### config.mk
export PLATFORM = asap7
export DESIGN_NAME = clk_tick_gen
export DESIGN_NICKNAME = d
export VERILOG_FILES = /design/src/rtl/clk_tick_gen.sv
export SDC_FILE = /design/constraint.sdc
export NUM_CORES = 1
export LEC_CHECK = 0
export BUFFER_PORTS_ARGS = -buffer_cell BUFx2_ASAP7_75t_R
export CORE_MARGIN = 1
export CORE_UTILIZATION = 60
export CORNER = BC
export CTS_BUF_LIST = BUFx4_ASAP7_75t_R
export DETAILED_ROUTE_END_ITERATION = 7
export PLACE_DENSITY = 0.75
export SLEW_MARGIN = 15
export SYNTH_ARGS = -nofsm -noshare
export SYNTH_HDL_FRONTEND = slang
export SYNTH_SLANG_ARGS = --single-unit
### constraint.sdc
# times in ps, capacitances in fF
create_clock -name clkIn -period 1130 [get_ports clkIn]
set_clock_uncertainty 20 [all_clocks]
set_input_delay 226 -clock clkIn [delete_from_list [all_inputs] [get_ports clkIn]]
set_output_delay 226 -clock clkIn [all_outputs]
set_load 2 [all_outputs]
### src/rtl/clk_tick_gen.sv
// Multi-channel clock-enable generator: per-channel one-cycle tick and near-50% square wave.
// Divisor writes are shadowed and become active only at a period wrap or on clr.
module clk_tick_gen #(
  parameter int N_CH  = 3,
  parameter int CNT_W = 27,
  parameter logic [N_CH*CNT_W-1:0] DIV_INIT = {27'd50_000_000, 27'd100_000_000, 27'd1_000_000}
) (
  input  logic              clkIn,
  input  logic              rst,
  input  logic [N_CH-1:0]   en,
  input  logic              clr,
  input  logic              wr,
  input  logic [2:0]        wr_ch,
  input  logic [CNT_W-1:0]  wr_div,
  output logic [N_CH-1:0]   tick,
  output logic [N_CH-1:0]   sq,
  output logic [N_CH-1:0]   pend
);

  logic [CNT_W-1:0] cnt [N_CH];
  logic [CNT_W-1:0] act [N_CH];
  logic [CNT_W-1:0] shd [N_CH];
  logic [CNT_W-1:0] eff [N_CH];
  logic [N_CH-1:0]  wrap;
  logic [N_CH-1:0]  hit;
  logic [CNT_W-1:0] wr_div_c;

  // A divisor below 2 would make the square wave and the wrap compare degenerate.
  function automatic logic [CNT_W-1:0] clamp(input logic [CNT_W-1:0] d);
    return (d < CNT_W'(2)) ? CNT_W'(2) : d;
  endfunction

  assign wr_div_c = clamp(wr_div);

  always_comb begin
    hit  = '0;
    wrap = '0;
    for (int c = 0; c < N_CH; c++) begin
      hit[c]  = wr && (wr_ch == 3'(c));
      wrap[c] = en[c] && (cnt[c] == act[c] - CNT_W'(1));
      // A write landing in the commit cycle wins over the stored shadow.
      eff[c]  = hit[c] ? wr_div_c : shd[c];
    end
  end

  always_ff @(posedge clkIn or posedge rst) begin
    if (rst) begin
      for (int c = 0; c < N_CH; c++) begin
        cnt[c] <= '0;
        act[c] <= clamp(DIV_INIT[c*CNT_W +: CNT_W]);
        shd[c] <= clamp(DIV_INIT[c*CNT_W +: CNT_W]);
      end
      tick <= '0;
      sq   <= '1;
      pend <= '0;
    end else begin
      for (int c = 0; c < N_CH; c++) begin
        if (clr) begin
          cnt[c]  <= '0;
          act[c]  <= eff[c];
          shd[c]  <= eff[c];
          tick[c] <= 1'b0;
          sq[c]   <= 1'b1;
          pend[c] <= 1'b0;
        end else begin
          tick[c] <= wrap[c];
          if (wrap[c]) begin
            cnt[c]  <= '0;
            act[c]  <= eff[c];
            shd[c]  <= eff[c];
            sq[c]   <= 1'b1;
            pend[c] <= 1'b0;
          end else begin
            if (en[c]) begin
              cnt[c] <= cnt[c] + CNT_W'(1);
              sq[c]  <= (cnt[c] + CNT_W'(1)) < (act[c] >> 1);
            end
            if (hit[c]) begin
              shd[c]  <= wr_div_c;
              pend[c] <= 1'b1;
            end
          end
        end
      end
    end
  end

endmodule

**Word level (Yosys, flattened, before mapping)**

Cells that the tools add are included.

- Register bits after elaboration: 252
- Bits of input ports: 37
- Output and inout bits: 9
- Logic and storage cells: 87

- $add $sub $neg: 6
- $lt $le $gt $ge: 4
- Eq/ne operators: 5
- Mux-type cells: 40
- Reduce and logical (&&, ||, !) cells: 16

Operators by type and width:

| operator | count |
|---|---|
| two-way mux 27 bit | 19 |
| adder 27 x 1 -> 27 bit, second input constant | 3 |
| == test 27 bit | 3 |
| less-than comparator 27 x 26 -> 1 bit | 3 |
| subtractor 27 x 1 -> 27 bit, second input constant | 3 |
| less-than comparator 27 x 2 -> 1 bit, second input constant | 1 |
| two-way mux 1 bit | 21 |
| nonzero test 3 bit | 6 |
| logical AND 1 bit | 6 |
| nonzero test 2 bit | 3 |
| == test 3 x 1 -> 1 bit, second input constant | 1 |
| == test 3 x 2 -> 1 bit, second input constant | 1 |
| logical NOT 3 bit | 1 |

**Depth between registers and ports, before layout**

Gate-level depths: netlist of the first run.

- Depth in word-level cells: 5
- Depth in mapped cells: 14
- Depth with buffers taken out: 10

**Worst setup path after synthesis of the first run**

OpenSTA, ideal clock, no wires.

- Path kind: input to register
- From: input en[0]
- To: register act[71] (netlist name)
- Setup time: 14.7 ps
- Data arrival time: 458.5 ps
- Data required time: 1095.3 ps
- Slack: 636.9 ps
- Stages: 11
- Path buffers: 3
- Path through: BUFx2 INVx1 OR4x1 OR4x1 OR5x1 OR5x1 OA21x2 BUFx6f BUFx3 NAND2x1 OA21x2

- Word-level cells in the longest chain between the ends: 2

RTL lines:

| item | line | text |
|---|---|---|
| from (decl) | 10 | `input logic [N_CH-1:0] en,` |
| logical AND 1 bit | 40 | `wrap[c] = en[c] && (cnt[c] == act[c] - CNT_W'(1));` |
| nonzero test 2 bit (no source line) | -- |  |
| to (signal, indexed assignment) | 50 | `act[c] <= clamp(DIV_INIT[c*CNT_W +: CNT_W]);` |
| to (signal, indexed assignment) | 60 | `act[c] <= eff[c];` |
| to (signal, indexed assignment) | 69 | `act[c] <= eff[c];` |
| to (decl) | 21 | `logic [CNT_W-1:0] act [N_CH];` |

Every way passes these cells.
A chain may end at the register's enable or synchronous reset.

**Worst setup path after layout of the first run**

- From: input en[0]
- To: register cnt[60] (netlist name)

- Word-level cells in the longest chain between the ends: 3
- Elaborated cells between the ends (all ways): 4
- Those cells by class: mux: 2; reduce/logical: 2

RTL lines:

| item | line | text |
|---|---|---|
| logical AND 1 bit | 40 |  |
| two-way mux 27 bit | 67 | `if (wrap[c]) begin` |
| two-way mux 27 bit | 58 | `if (clr) begin` |
| to (signal, indexed assignment) | 75 | `cnt[c] <= cnt[c] + CNT_W'(1);` |
| to (decl) | 20 | `logic [CNT_W-1:0] cnt [N_CH];` |

Several ways; a longest one is shown, not always the timed one.

==> flow_metrics.env, run 1 <==
export IMPL_status="finished, final reports clean"
export IMPL_slew_limit_headroom=0.269
export IMPL_critPathArrivalTime_ps=583
export IMPL_gr_total_overflow=0
export IMPL_fin_util=0.643
export IMPL_die_area_sq_um=527
export IMPL_detail_route_wirelength_m2_mm=2.01
export IMPL_die_x_um=23.0
export IMPL_synth_cell_types=48
export IMPL_clk_insertion_delay_late_ps=75
export IMPL_route_m3_wl_mm=2.79
export IMPL_clock_tree_buffer_depth=3
export IMPL_syn_area_per_cell_sq_um=0.138
export IMPL_syn2layout_area_growth_pct=5.83
export IMPL_dp_hpwl_mm=3.87
export IMPL_routed_via_density=8.20
export IMPL_rsz0062_at_grt="false"
export IMPL_start_util=0.607
export IMPL_htreeDepth=2
export IMPL_dr_pass1_iters=4
export IMPL_totalNegativeSetupSlack_ps=0
export IMPL_row_count=77
export IMPL_drcViolationCount=0
export IMPL_gpl_final_weighted_congestion=0.590
export IMPL_wirelength_mm=5.50
export IMPL_core_area_sq_um=434
export IMPL_cell_count_after_synthesis=1911
export IMPL_drive_gt1_frac=0.307
export IMPL_drt_iter0_markers=431
export IMPL_post_cts_resized=0
export IMPL_maxSlewViolCount=0
export IMPL_crit_fanout=56
export IMPL_hold_path_class="flip-flop to flip-flop"
export IMPL_clock_sinks=252
export IMPL_synth_largest_area_cell="DFFASRHQNx1_ASAP7_75t_R"
export IMPL_postCtsSetupBuffers=0
export IMPL_final_layout_fill_cell_count=2310
export IMPL_vdd_ir_drop_worst_uv=1160
export IMPL_setup_viol_count_final=0
export IMPL_timing_setup_critical_path_class="input pin to flip-flop"
export IMPL_grt_pass1_vias=16654
export IMPL_postSynthRegisterBits=252
export IMPL_boundaryPins=46
export IMPL_post_synth_top_count_cell="DFFASRHQNx1_ASAP7_75t_R"
export IMPL_synth_seq_area_share=0.362
export IMPL_first_pass_grt_wire_length_mm=8.62
export IMPL_final_min_period_over_clock_period=0.476
export IMPL_endpoint_kind="flip-flop"
export IMPL_m4_wirelength_um=584
export IMPL_clk_pin_slew_worst_paths_ps=13
export IMPL_grt_use_total=0.123
export IMPL_regToRegSetupSlack_ps=645
export IMPL_synth_largest_type_area_fraction=0.362
export IMPL_postSynth_asyncResetShare=1.00
export IMPL_synthesis_yosys_warnings=1
export IMPL_layout_nets=2154
export IMPL_syn_cell_area_sq_um=264
export IMPL_route_antenna_remaining_nets=0
export IMPL_hold_violations=0
export IMPL_pwr_density_cell_nw_per_um2=3390
export IMPL_max_freq_mhz=1860
export IMPL_min_period_ps=538
export IMPL_power_static_leakage_nw=151
export IMPL_max_cap_violations=0
export IMPL_clk_root_buffer_cell="BUFx4_ASAP7_75t_R"
export IMPL_post_synth_most_frequent_cells="DFFASRHQNx1_ASAP7_75t_R, AO21x1_ASAP7_75t_R, OA21x2_ASAP7_75t_R, INVx1_ASAP7_75t_R, XNOR2x2_ASAP7_75t_R"
export IMPL_crit_required_ps=1176
export IMPL_worst_setup_path_start_kind="input pin"
export IMPL_tightestPinTransition_ps=234
export IMPL_antenna_cells_inserted=0
export IMPL_synth_top_cells_by_area="DFFASRHQNx1_ASAP7_75t_R, XNOR2x2_ASAP7_75t_R, OA21x2_ASAP7_75t_R, AO21x1_ASAP7_75t_R, NAND2x1_ASAP7_75t_R"
export IMPL_yosys_most_used_dff="DFFASRHQNx1_ASAP7_75t_R"
export IMPL_drt_wirelength_per_cell_um=2.39
export IMPL_hold_buffers=0
export IMPL_grt_max_degree=117
export IMPL_place_port_buffers=45
export IMPL_via_count=18853
export IMPL_floorplan_die_height_um=23.0
export IMPL_cts_tree="done"
export IMPL_number_of_clock_buffers_inserted_by_tritoncts=45
[cell type report]
type | instances | area [sq um] | share of cell area
Clock buffer | 63 | 6.43 | 0.0230
Tap cell | 154 | 4.49 | 0.0161
Timing Repair Buffer | 50 | 4.07 | 0.0146
Multi-Input combinational cell | 1366 | 150 | 0.539
Inverter | 150 | 6.59 | 0.0236
Clock inverter | 11 | 0.642 | 0.00230
Sequential cell | 252 | 95.5 | 0.342
Tie cell | 252 | 11.0 | 0.0395
[final timing paths]
path                       endpoint    start  cells past startpoint
setup / recovery            cnt[60]    en[0]                     10
hold / removal              pend[1]  pend[1]                      1
setup reg to reg            cnt[60]  act[62]                     10
hold reg to reg             pend[1]  pend[1]                      1
max in group asynchronous     sq[2]      rst                      4
min in group asynchronous   shd[29]      rst                      2
[registers in the layout (all words and copies together) (netlist names)]
signal	count
pend	3
tick	3
sq	3
shd	81
act	81
cnt	81
[routing by layer]
metal  vias up  share of wire  GRT usage
M1        6861              -          -
M2       10667           0.37      0.304
M3        1202           0.51      0.254
M4         123           0.11     0.0243
M5           0          0.022     0.0206
M6           0              0          0
M7           -              0          0
[logic make-up after synthesis]
kind of cell / synth area share
simple gates: 0.235
compound gates: 0.217
buf+inv: 0.0676
flops: 0.362
other cells: 0.000166
fa+ha+maj: 0.00696
xor+xnor: 0.111
[where the power goes]
part	internal (W)	switching, W
registers	0.000323	0.0000740
clock network	0.000134	0.000128
logic	0.000163	0.000123
[cell usage in the layout (no fill, tap or decap), types with 3 or more instances in the layout]
cell type	count
OA211x2_ASAP7_75t_R	30
OR3x1_ASAP7_75t_R	63
INVx2_ASAP7_75t_R	11
TIEHIx1_ASAP7_75t_R	252
OR4x1_ASAP7_75t_R	38
XOR2x2_ASAP7_75t_R	47
AND3x1_ASAP7_75t_R	80
AND4x1_ASAP7_75t_R	40
AND2x2_ASAP7_75t_R	42
AO221x1_ASAP7_75t_R	12
XNOR2x1_ASAP7_75t_R	3
AOI22x1_ASAP7_75t_R	5
NAND2x1_ASAP7_75t_R	110
INVx1_ASAP7_75t_R	149
AO32x1_ASAP7_75t_R	43
NOR2x1_ASAP7_75t_R	93
AO22x1_ASAP7_75t_R	12
OR5x1_ASAP7_75t_R	26
DFFASRHQNx1_ASAP7_75t_R	252
OA22x2_ASAP7_75t_R	8
MAJx2_ASAP7_75t_R	14
AO21x1_ASAP7_75t_R	164
AND5x1_ASAP7_75t_R	23
OA21x2_ASAP7_75t_R	154
NOR3x1_ASAP7_75t_R	17
BUFx4_ASAP7_75t_R	63
AOI21x1_ASAP7_75t_R	26
OAI21x1_ASAP7_75t_R	46
AOI211x1_ASAP7_75t_R	4
OAI22x1_ASAP7_75t_R	11
XNOR2x2_ASAP7_75t_R	132
OR2x2_ASAP7_75t_R	86
BUFx2_ASAP7_75t_R	45
AND5x2_ASAP7_75t_R	4
OA31x2_ASAP7_75t_R	4
NAND3x1_ASAP7_75t_R	14
[through the flow]
step / worst slack (ps) / cell area [sq um] / std cells / hold WS, ps / total power [W]
floorplan: 159 / 275 / 2162 / 18.2 / 0.000670
global placement: 536 / 272 / 2223 / 19.8 / 0.000681
finish: 592 / 279 / 2298 / 20.6 / 0.000945
CTS: 609 / 279 / 2297 / 21.2 / 0.000945
detailed placement: 531 / 272 / 2223 / 20.6 / 0.000685
global route: 590 / 279 / 2298 / 21.9 / 0.000976
[worst max-delay path: stages]
cell and delay [ps]:
BUFx2_ASAP7_75t_R 30, INVx1_ASAP7_75t_R 11, OR4x1_ASAP7_75t_R 24, OR4x1_ASAP7_75t_R 27, OR5x1_ASAP7_75t_R 33, OR5x1_ASAP7_75t_R 40
OA21x2_ASAP7_75t_R 75, AND2x2_ASAP7_75t_R 56, AO21x1_ASAP7_75t_R 24, AO21x1_ASAP7_75t_R 15
(Power assumes the default switching activity.)
==> run 2: changes to the inputs <==
Settings changed: CORE_UTILIZATION 60 to 58, PLACE_DENSITY 0.75 to 0.76.
Clock period 1130 ps to 490 ps, I/O delays scaled along.
==> run 2 against run 1 <==
Net effect: global-route usage down 0.072 points; power up 130%; die area up 3.1%; non-clock buffer count up 16; routed wire length up 0.51%; first-iteration DRC count up 16%; clock power up 130%; critical path type is now flip-flop to flip-flop; largest power group unchanged; highest routed layer is now M6.
==> flow_metrics.env, run 2 (same netlist as run 1, synthesis figures left out) <==
export IMPL_crit_required_ps=529
export IMPL_combPwrFrac=0.310
export IMPL_worstSetupPathDepth=10
export IMPL_critPathBufInv=1
export IMPL_share_clk_of_total_power=0.277
export IMPL_cp_slowest_stage_delay_ps=61
export IMPL_clock_tree_buffer_depth=3
export IMPL_setup_viol_count_final=0
export IMPL_max_cap_violations=0
export IMPL_crit_end="act[6]"
export IMPL_part_of_the_total_power_dissipated_in_sequential_elements=0.413
export IMPL_clk_root_buffer_cell="BUFx4_ASAP7_75t_R"
export IMPL_first_pass_grt_wire_length_mm=8.69
export IMPL_htreeDepth=2
export IMPL_reg2regPathDepth=10
export IMPL_total_switching_power_w=0.000761
export IMPL_start_util=0.589
export IMPL_power_static_leakage_nw=152
export IMPL_status="finished, final reports clean"
export IMPL_regToRegSetupSlack_ps=55
export IMPL_number_of_clock_buffers_inserted_by_tritoncts=45
export IMPL_critPathArrivalTime_ps=474
export IMPL_reg_top3="act (81), cnt (81), shd (81)"
export IMPL_clk_insertion_delay_late_ps=75
export IMPL_cpLargestDelayFamily="simple AND/OR/NAND/NOR gates"
export IMPL_hold_buffers=0
export IMPL_vdd_ir_drop_worst_uv=2640
export IMPL_drt_wirelength_per_cell_um=2.38
export IMPL_instances_no_fill=2320
export IMPL_postCtsSetupBuffers=0
export IMPL_worst_setup_path_startpoint="act[1]"
export IMPL_gpl_final_weighted_congestion=0.590
export IMPL_switch_share=0.348
export IMPL_syn2layout_area_growth_pct=6.38
export IMPL_boundaryPins=46
export IMPL_final_min_period_over_clock_period=0.888
export IMPL_wirelength_mm=5.53
export IMPL_floorplan_die_height_um=23.3
export IMPL_final_layout_fill_cell_count=2383
export IMPL_r2r_start="act[1]"
export IMPL_dp_hpwl_mm=4.04
export IMPL_min_period_ps=435
export IMPL_layout_setup_ws_ps=54.8
export IMPL_row_count=78
export IMPL_drt_iter0_markers=498
export IMPL_worst_setup_path_start_kind="flip-flop"
export IMPL_die_area_sq_um=544
export IMPL_clock_sinks=252
export IMPL_layout_nets=2170
export IMPL_place_inst=2242
export IMPL_core_area_sq_um=448
export IMPL_path_cells="AND5x1 > AND3x1 > AND4x1 > XNOR2x2 > OR5x1 > OR3x1 > AND2x2 > BUFx3 > NAND2x1 > OA21x2"
export IMPL_intPower_w=0.00143
export IMPL_slew_limit_headroom=0.321
export IMPL_place_port_buffers=45
export IMPL_hold_path_class="input pin to asynchronous set/reset pin"
export IMPL_timing_setup_critical_path_class="flip-flop to flip-flop"
export IMPL_grt_use_total=0.123
export IMPL_drcViolationCount=0
export IMPL_via_count=19025
export IMPL_max_freq_mhz=2300
export IMPL_endpoint_kind="flip-flop"
export IMPL_hold_violations=0
export IMPL_route_antenna_remaining_nets=0
export IMPL_rsz0062_at_grt="false"
export IMPL_totalNegativeSetupSlack_ps=0
export IMPL_grt_max_degree=69
export IMPL_tightestPinTransition_ps=217
export IMPL_gr_total_overflow=0
export IMPL_dr_pass1_iters=4
export IMPL_maxSlewViolCount=0
export IMPL_post_cts_resized=0
export IMPL_rr_endpoint="act[6]"
export IMPL_pre_cts_ws_ps=71.0
export IMPL_cts_tree="done"
export IMPL_drive_gt1_frac=0.314
export IMPL_die_x_um=23.3
export IMPL_crit_fanout=25
export IMPL_layout_common_cells="DFFASRHQNx1_ASAP7_75t_R, TIEHIx1_ASAP7_75t_R, AO21x1_ASAP7_75t_R"
export IMPL_grt_pass1_vias=16860
export IMPL_routed_via_density=8.20
export IMPL_critPathSlowestCell="AND5x1_ASAP7_75t_R"
export IMPL_antenna_cells_inserted=0
export IMPL_pwr_density_cell_nw_per_um2=7790
export IMPL_clk_pin_slew_worst_paths_ps=14
## run 2: layout make-up
type | instances | area, sq um | area share
multi-input cells | 1366 | 150 | 0.536
flip-flops and latches | 252 | 95.5 | 0.340
tie cells | 252 | 11.0 | 0.0393
inverters | 150 | 6.62 | 0.0236
clock buffers | 60 | 6.12 | 0.0218
repair buffers | 66 | 5.29 | 0.0189
well taps | 156 | 4.55 | 0.0162
clock inverters | 18 | 1.11 | 0.00395
## run 2: how the worst min path moves through the flow
| stage | cells after the start | startpoint | to |
|---|---|---|---|
| after detailed placement | 1 | pend[1] | pend[1] |
| after global routing | 2 | rst | cnt[53] |
| after floorplan | 1 | pend[1] | pend[1] |
| after CTS | 2 | rst | cnt[52] |
| final | 2 | rst | cnt[53] |
| after global placement | 1 | pend[1] | pend[1] |
## run 2: per-stage QoR
step	total power [W]	util	area, sq um	hold WS, ps
final	0.00219	0.626	281	13.6
after floorplan	0.00154	-	275	18.2
after global routing	0.00226	0.626	281	10.5
after CTS	0.00218	0.626	281	12.4
after global placement	0.00158	0.610	273	21.0
after detailed placement	0.00159	0.610	273	21.3
## run 2: power by group through the flow
stage                     registers (W)  clock network (W)  logic [W]
after floorplan                0.000835                  0   0.000704
after global placement         0.000913                  0   0.000665
after detailed placement       0.000915                  0   0.000672
after CTS                      0.000902           0.000608   0.000674
after global routing           0.000912           0.000639   0.000705
final                          0.000904           0.000605   0.000678
## run 2: metal layers
layer	global-route usage	wire length, um
M7	0	0
M6	0	4
M5	0.0243	132
M4	0.0195	582
M3	0.254	2820
M2	0.302	1990
==> run 3: changes to the inputs <==
Settings changed: CTS_CLUSTER_SIZE set to 20, REMOVE_ABC_BUFFERS set to 1.
==> run 3 against run 2 <==
Net effect: power is essentially flat; critical path depth stayed put; final cell count fell by 0.22%; core utilization hardly changed; combinational power down 0.6%; global-route usage grew 0.18 points; setup slack worse by 0.28 ps; critical endpoint is now act[80]; hold slack got worse by 0.83 ps; largest cell class unchanged; count of clock-buffer cells in the layout increased by 3.
==> flow_metrics.env, run 3 (same netlist as run 1, synthesis figures left out) <==
export IMPL_drcViolationCount=0
export IMPL_share_clk_of_total_power=0.277
export IMPL_hold_buffers=0
export IMPL_wirelength_mm=5.65
export IMPL_status="finished, final reports clean"
export IMPL_maxSlewViolCount=0
export IMPL_place_inst=2240
export IMPL_number_of_clock_buffers_inserted_by_tritoncts=45
export IMPL_routed_via_density=8.22
export IMPL_post_cts_resized=0
export IMPL_worst_setup_path_start_kind="flip-flop"
export IMPL_via_count=19035
export IMPL_row_count=78
export IMPL_critPathSlowestCell="DFFASRHQNx1_ASAP7_75t_R"
export IMPL_holdWs_ps=12.7
export IMPL_layout_nets=2168
export IMPL_reg_top3="act (81), cnt (81), shd (81)"
export IMPL_clock_sinks=252
export IMPL_path_common_cell="OA21x2_ASAP7_75t_R"
export IMPL_instances_no_fill=2315
export IMPL_total_power_w=0.00219
export IMPL_total_switching_power_w=0.000753
export IMPL_first_pass_grt_wire_length_mm=8.78
export IMPL_antenna_cells_inserted=0
export IMPL_clk_root_buffer_cell="BUFx4_ASAP7_75t_R"
export IMPL_critPathArrivalTime_ps=475
export IMPL_vdd_ir_drop_worst_uv=3120
export IMPL_core_area_sq_um=448
export IMPL_switch_share=0.344
export IMPL_multi_input_area_sq_um=150
export IMPL_drt_wirelength_per_cell_um=2.44
export IMPL_start_util=0.589
export IMPL_ff_latch_area_sq_um=95.5
export IMPL_cpLargestDelayFamily="simple AND/OR/NAND/NOR gates"
export IMPL_max_freq_mhz=2300
export IMPL_grt_max_degree=67
export IMPL_power_static_leakage_nw=152
export IMPL_timing_setup_critical_path_class="flip-flop to flip-flop"
export IMPL_htreeDepth=2
export IMPL_dp_hpwl_mm=4.10
export IMPL_die_area_sq_um=544
export IMPL_intPower_w=0.00143
export IMPL_clk_pin_slew_worst_paths_ps=13
export IMPL_clk_insertion_delay_late_ps=75
export IMPL_cp_slowest_stage_delay_ps=66
export IMPL_min_period_ps=436
export IMPL_drive_gt1_frac=0.312
export IMPL_pwr_density_cell_nw_per_um2=7800
export IMPL_dr_pass1_iters=4
export IMPL_drt_iter0_markers=600
export IMPL_route_antenna_remaining_nets=0
export IMPL_hold_violations=0
export IMPL_crit_fanout=49
export IMPL_part_of_the_total_power_dissipated_in_sequential_elements=0.415
export IMPL_die_x_um=23.3
export IMPL_boundaryPins=46
export IMPL_layout_common_cells="DFFASRHQNx1_ASAP7_75t_R, TIEHIx1_ASAP7_75t_R, AO21x1_ASAP7_75t_R"
export IMPL_gpl_final_weighted_congestion=0.625
export IMPL_grt_use_total=0.125
export IMPL_gr_total_overflow=0
export IMPL_cts_tree="done"
export IMPL_max_cap_violations=0
export IMPL_clock_tree_buffer_depth=3
export IMPL_postCtsSetupBuffers=0
export IMPL_floorplan_die_height_um=23.3
export IMPL_syn2layout_area_growth_pct=6.30
export IMPL_hold_path_class="input pin to asynchronous set/reset pin"
export IMPL_combPwrFrac=0.308
export IMPL_final_min_period_over_clock_period=0.889
export IMPL_final_layout_fill_cell_count=2359
export IMPL_path_cells="AND4x1 > AND5x2 > AND5x1 > AND3x1 > XNOR2x2 > OR5x1 > OA21x2 > BUFx3 > NAND2x1 > OA21x2"
export IMPL_endpoint_kind="flip-flop"
export IMPL_grt_pass1_vias=16987
export IMPL_place_port_buffers=45
export IMPL_critPathBufInv=1
export IMPL_setup_viol_count_final=0
export IMPL_rsz0062_at_grt="false"
export IMPL_crit_required_ps=529
export IMPL_slew_limit_headroom=0.368
export IMPL_tightestPinTransition_ps=202
## run 3: stage by stage
step | setup slack (ps) | TNS, ps | area [sq um] | utilization
final | 54.5 | 0 | 280 | 0.626
after global routing | 50.2 | 0 | 280 | 0.626
after CTS | 63.5 | 0 | 280 | 0.626
after detailed placement | 67.9 | 0 | 273 | 0.610
after global placement | 73.9 | 0 | 273 | 0.610
after floorplan | -353 | -53608 | 263 | -
## run 3: power groups by stage
stage          sequential, W  combinational (W)  clock, W
6_report            0.000908           0.000674  0.000605
5_1_grt             0.000916           0.000699  0.000642
4_1_cts             0.000906           0.000669  0.000609
3_5_place_dp        0.000919           0.000667         0
3_3_place_gp        0.000917           0.000660         0
2_1_floorplan       0.000913           0.000586         0
## run 3: path summary, 6_finish.rpt
kind,slack (ps),cells after the start,to,start
setup / recovery,54,10,act[80],act[62]
hold / removal,13,2,tick[1],rst
setup reg to reg,54,10,act[80],act[62]
hold reg to reg,23,1,pend[1],pend[1]
max in group asynchronous,300,3,shd[60],rst
min in group clkIn,23,1,pend[1],pend[1]
## run 3: area by class of cell
type / count / share of cell area
tap: 156 / 0.0162
tie: 252 / 0.0393
clock buffer: 63 / 0.0229
inverter: 150 / 0.0235
multi-input combinational: 1366 / 0.536
sequential: 252 / 0.341
clock inverter: 12 / 0.00260
timing repair buffer: 64 / 0.0185
## run 3: layer usage
layer | routed length [um] | share of wire | GRT usage | vias to the layer above
M5 | 186 | 0.033 | 0.0307 | 4
M7 | 0 | 0 | 0 | -
M1 | - | - | - | 6889
M3 | 2900 | 0.51 | 0.263 | 1309
M4 | 613 | 0.11 | 0.0244 | 150
M6 | 2 | 0.00035 | 0 | 0
M2 | 1950 | 0.35 | 0.291 | 10683
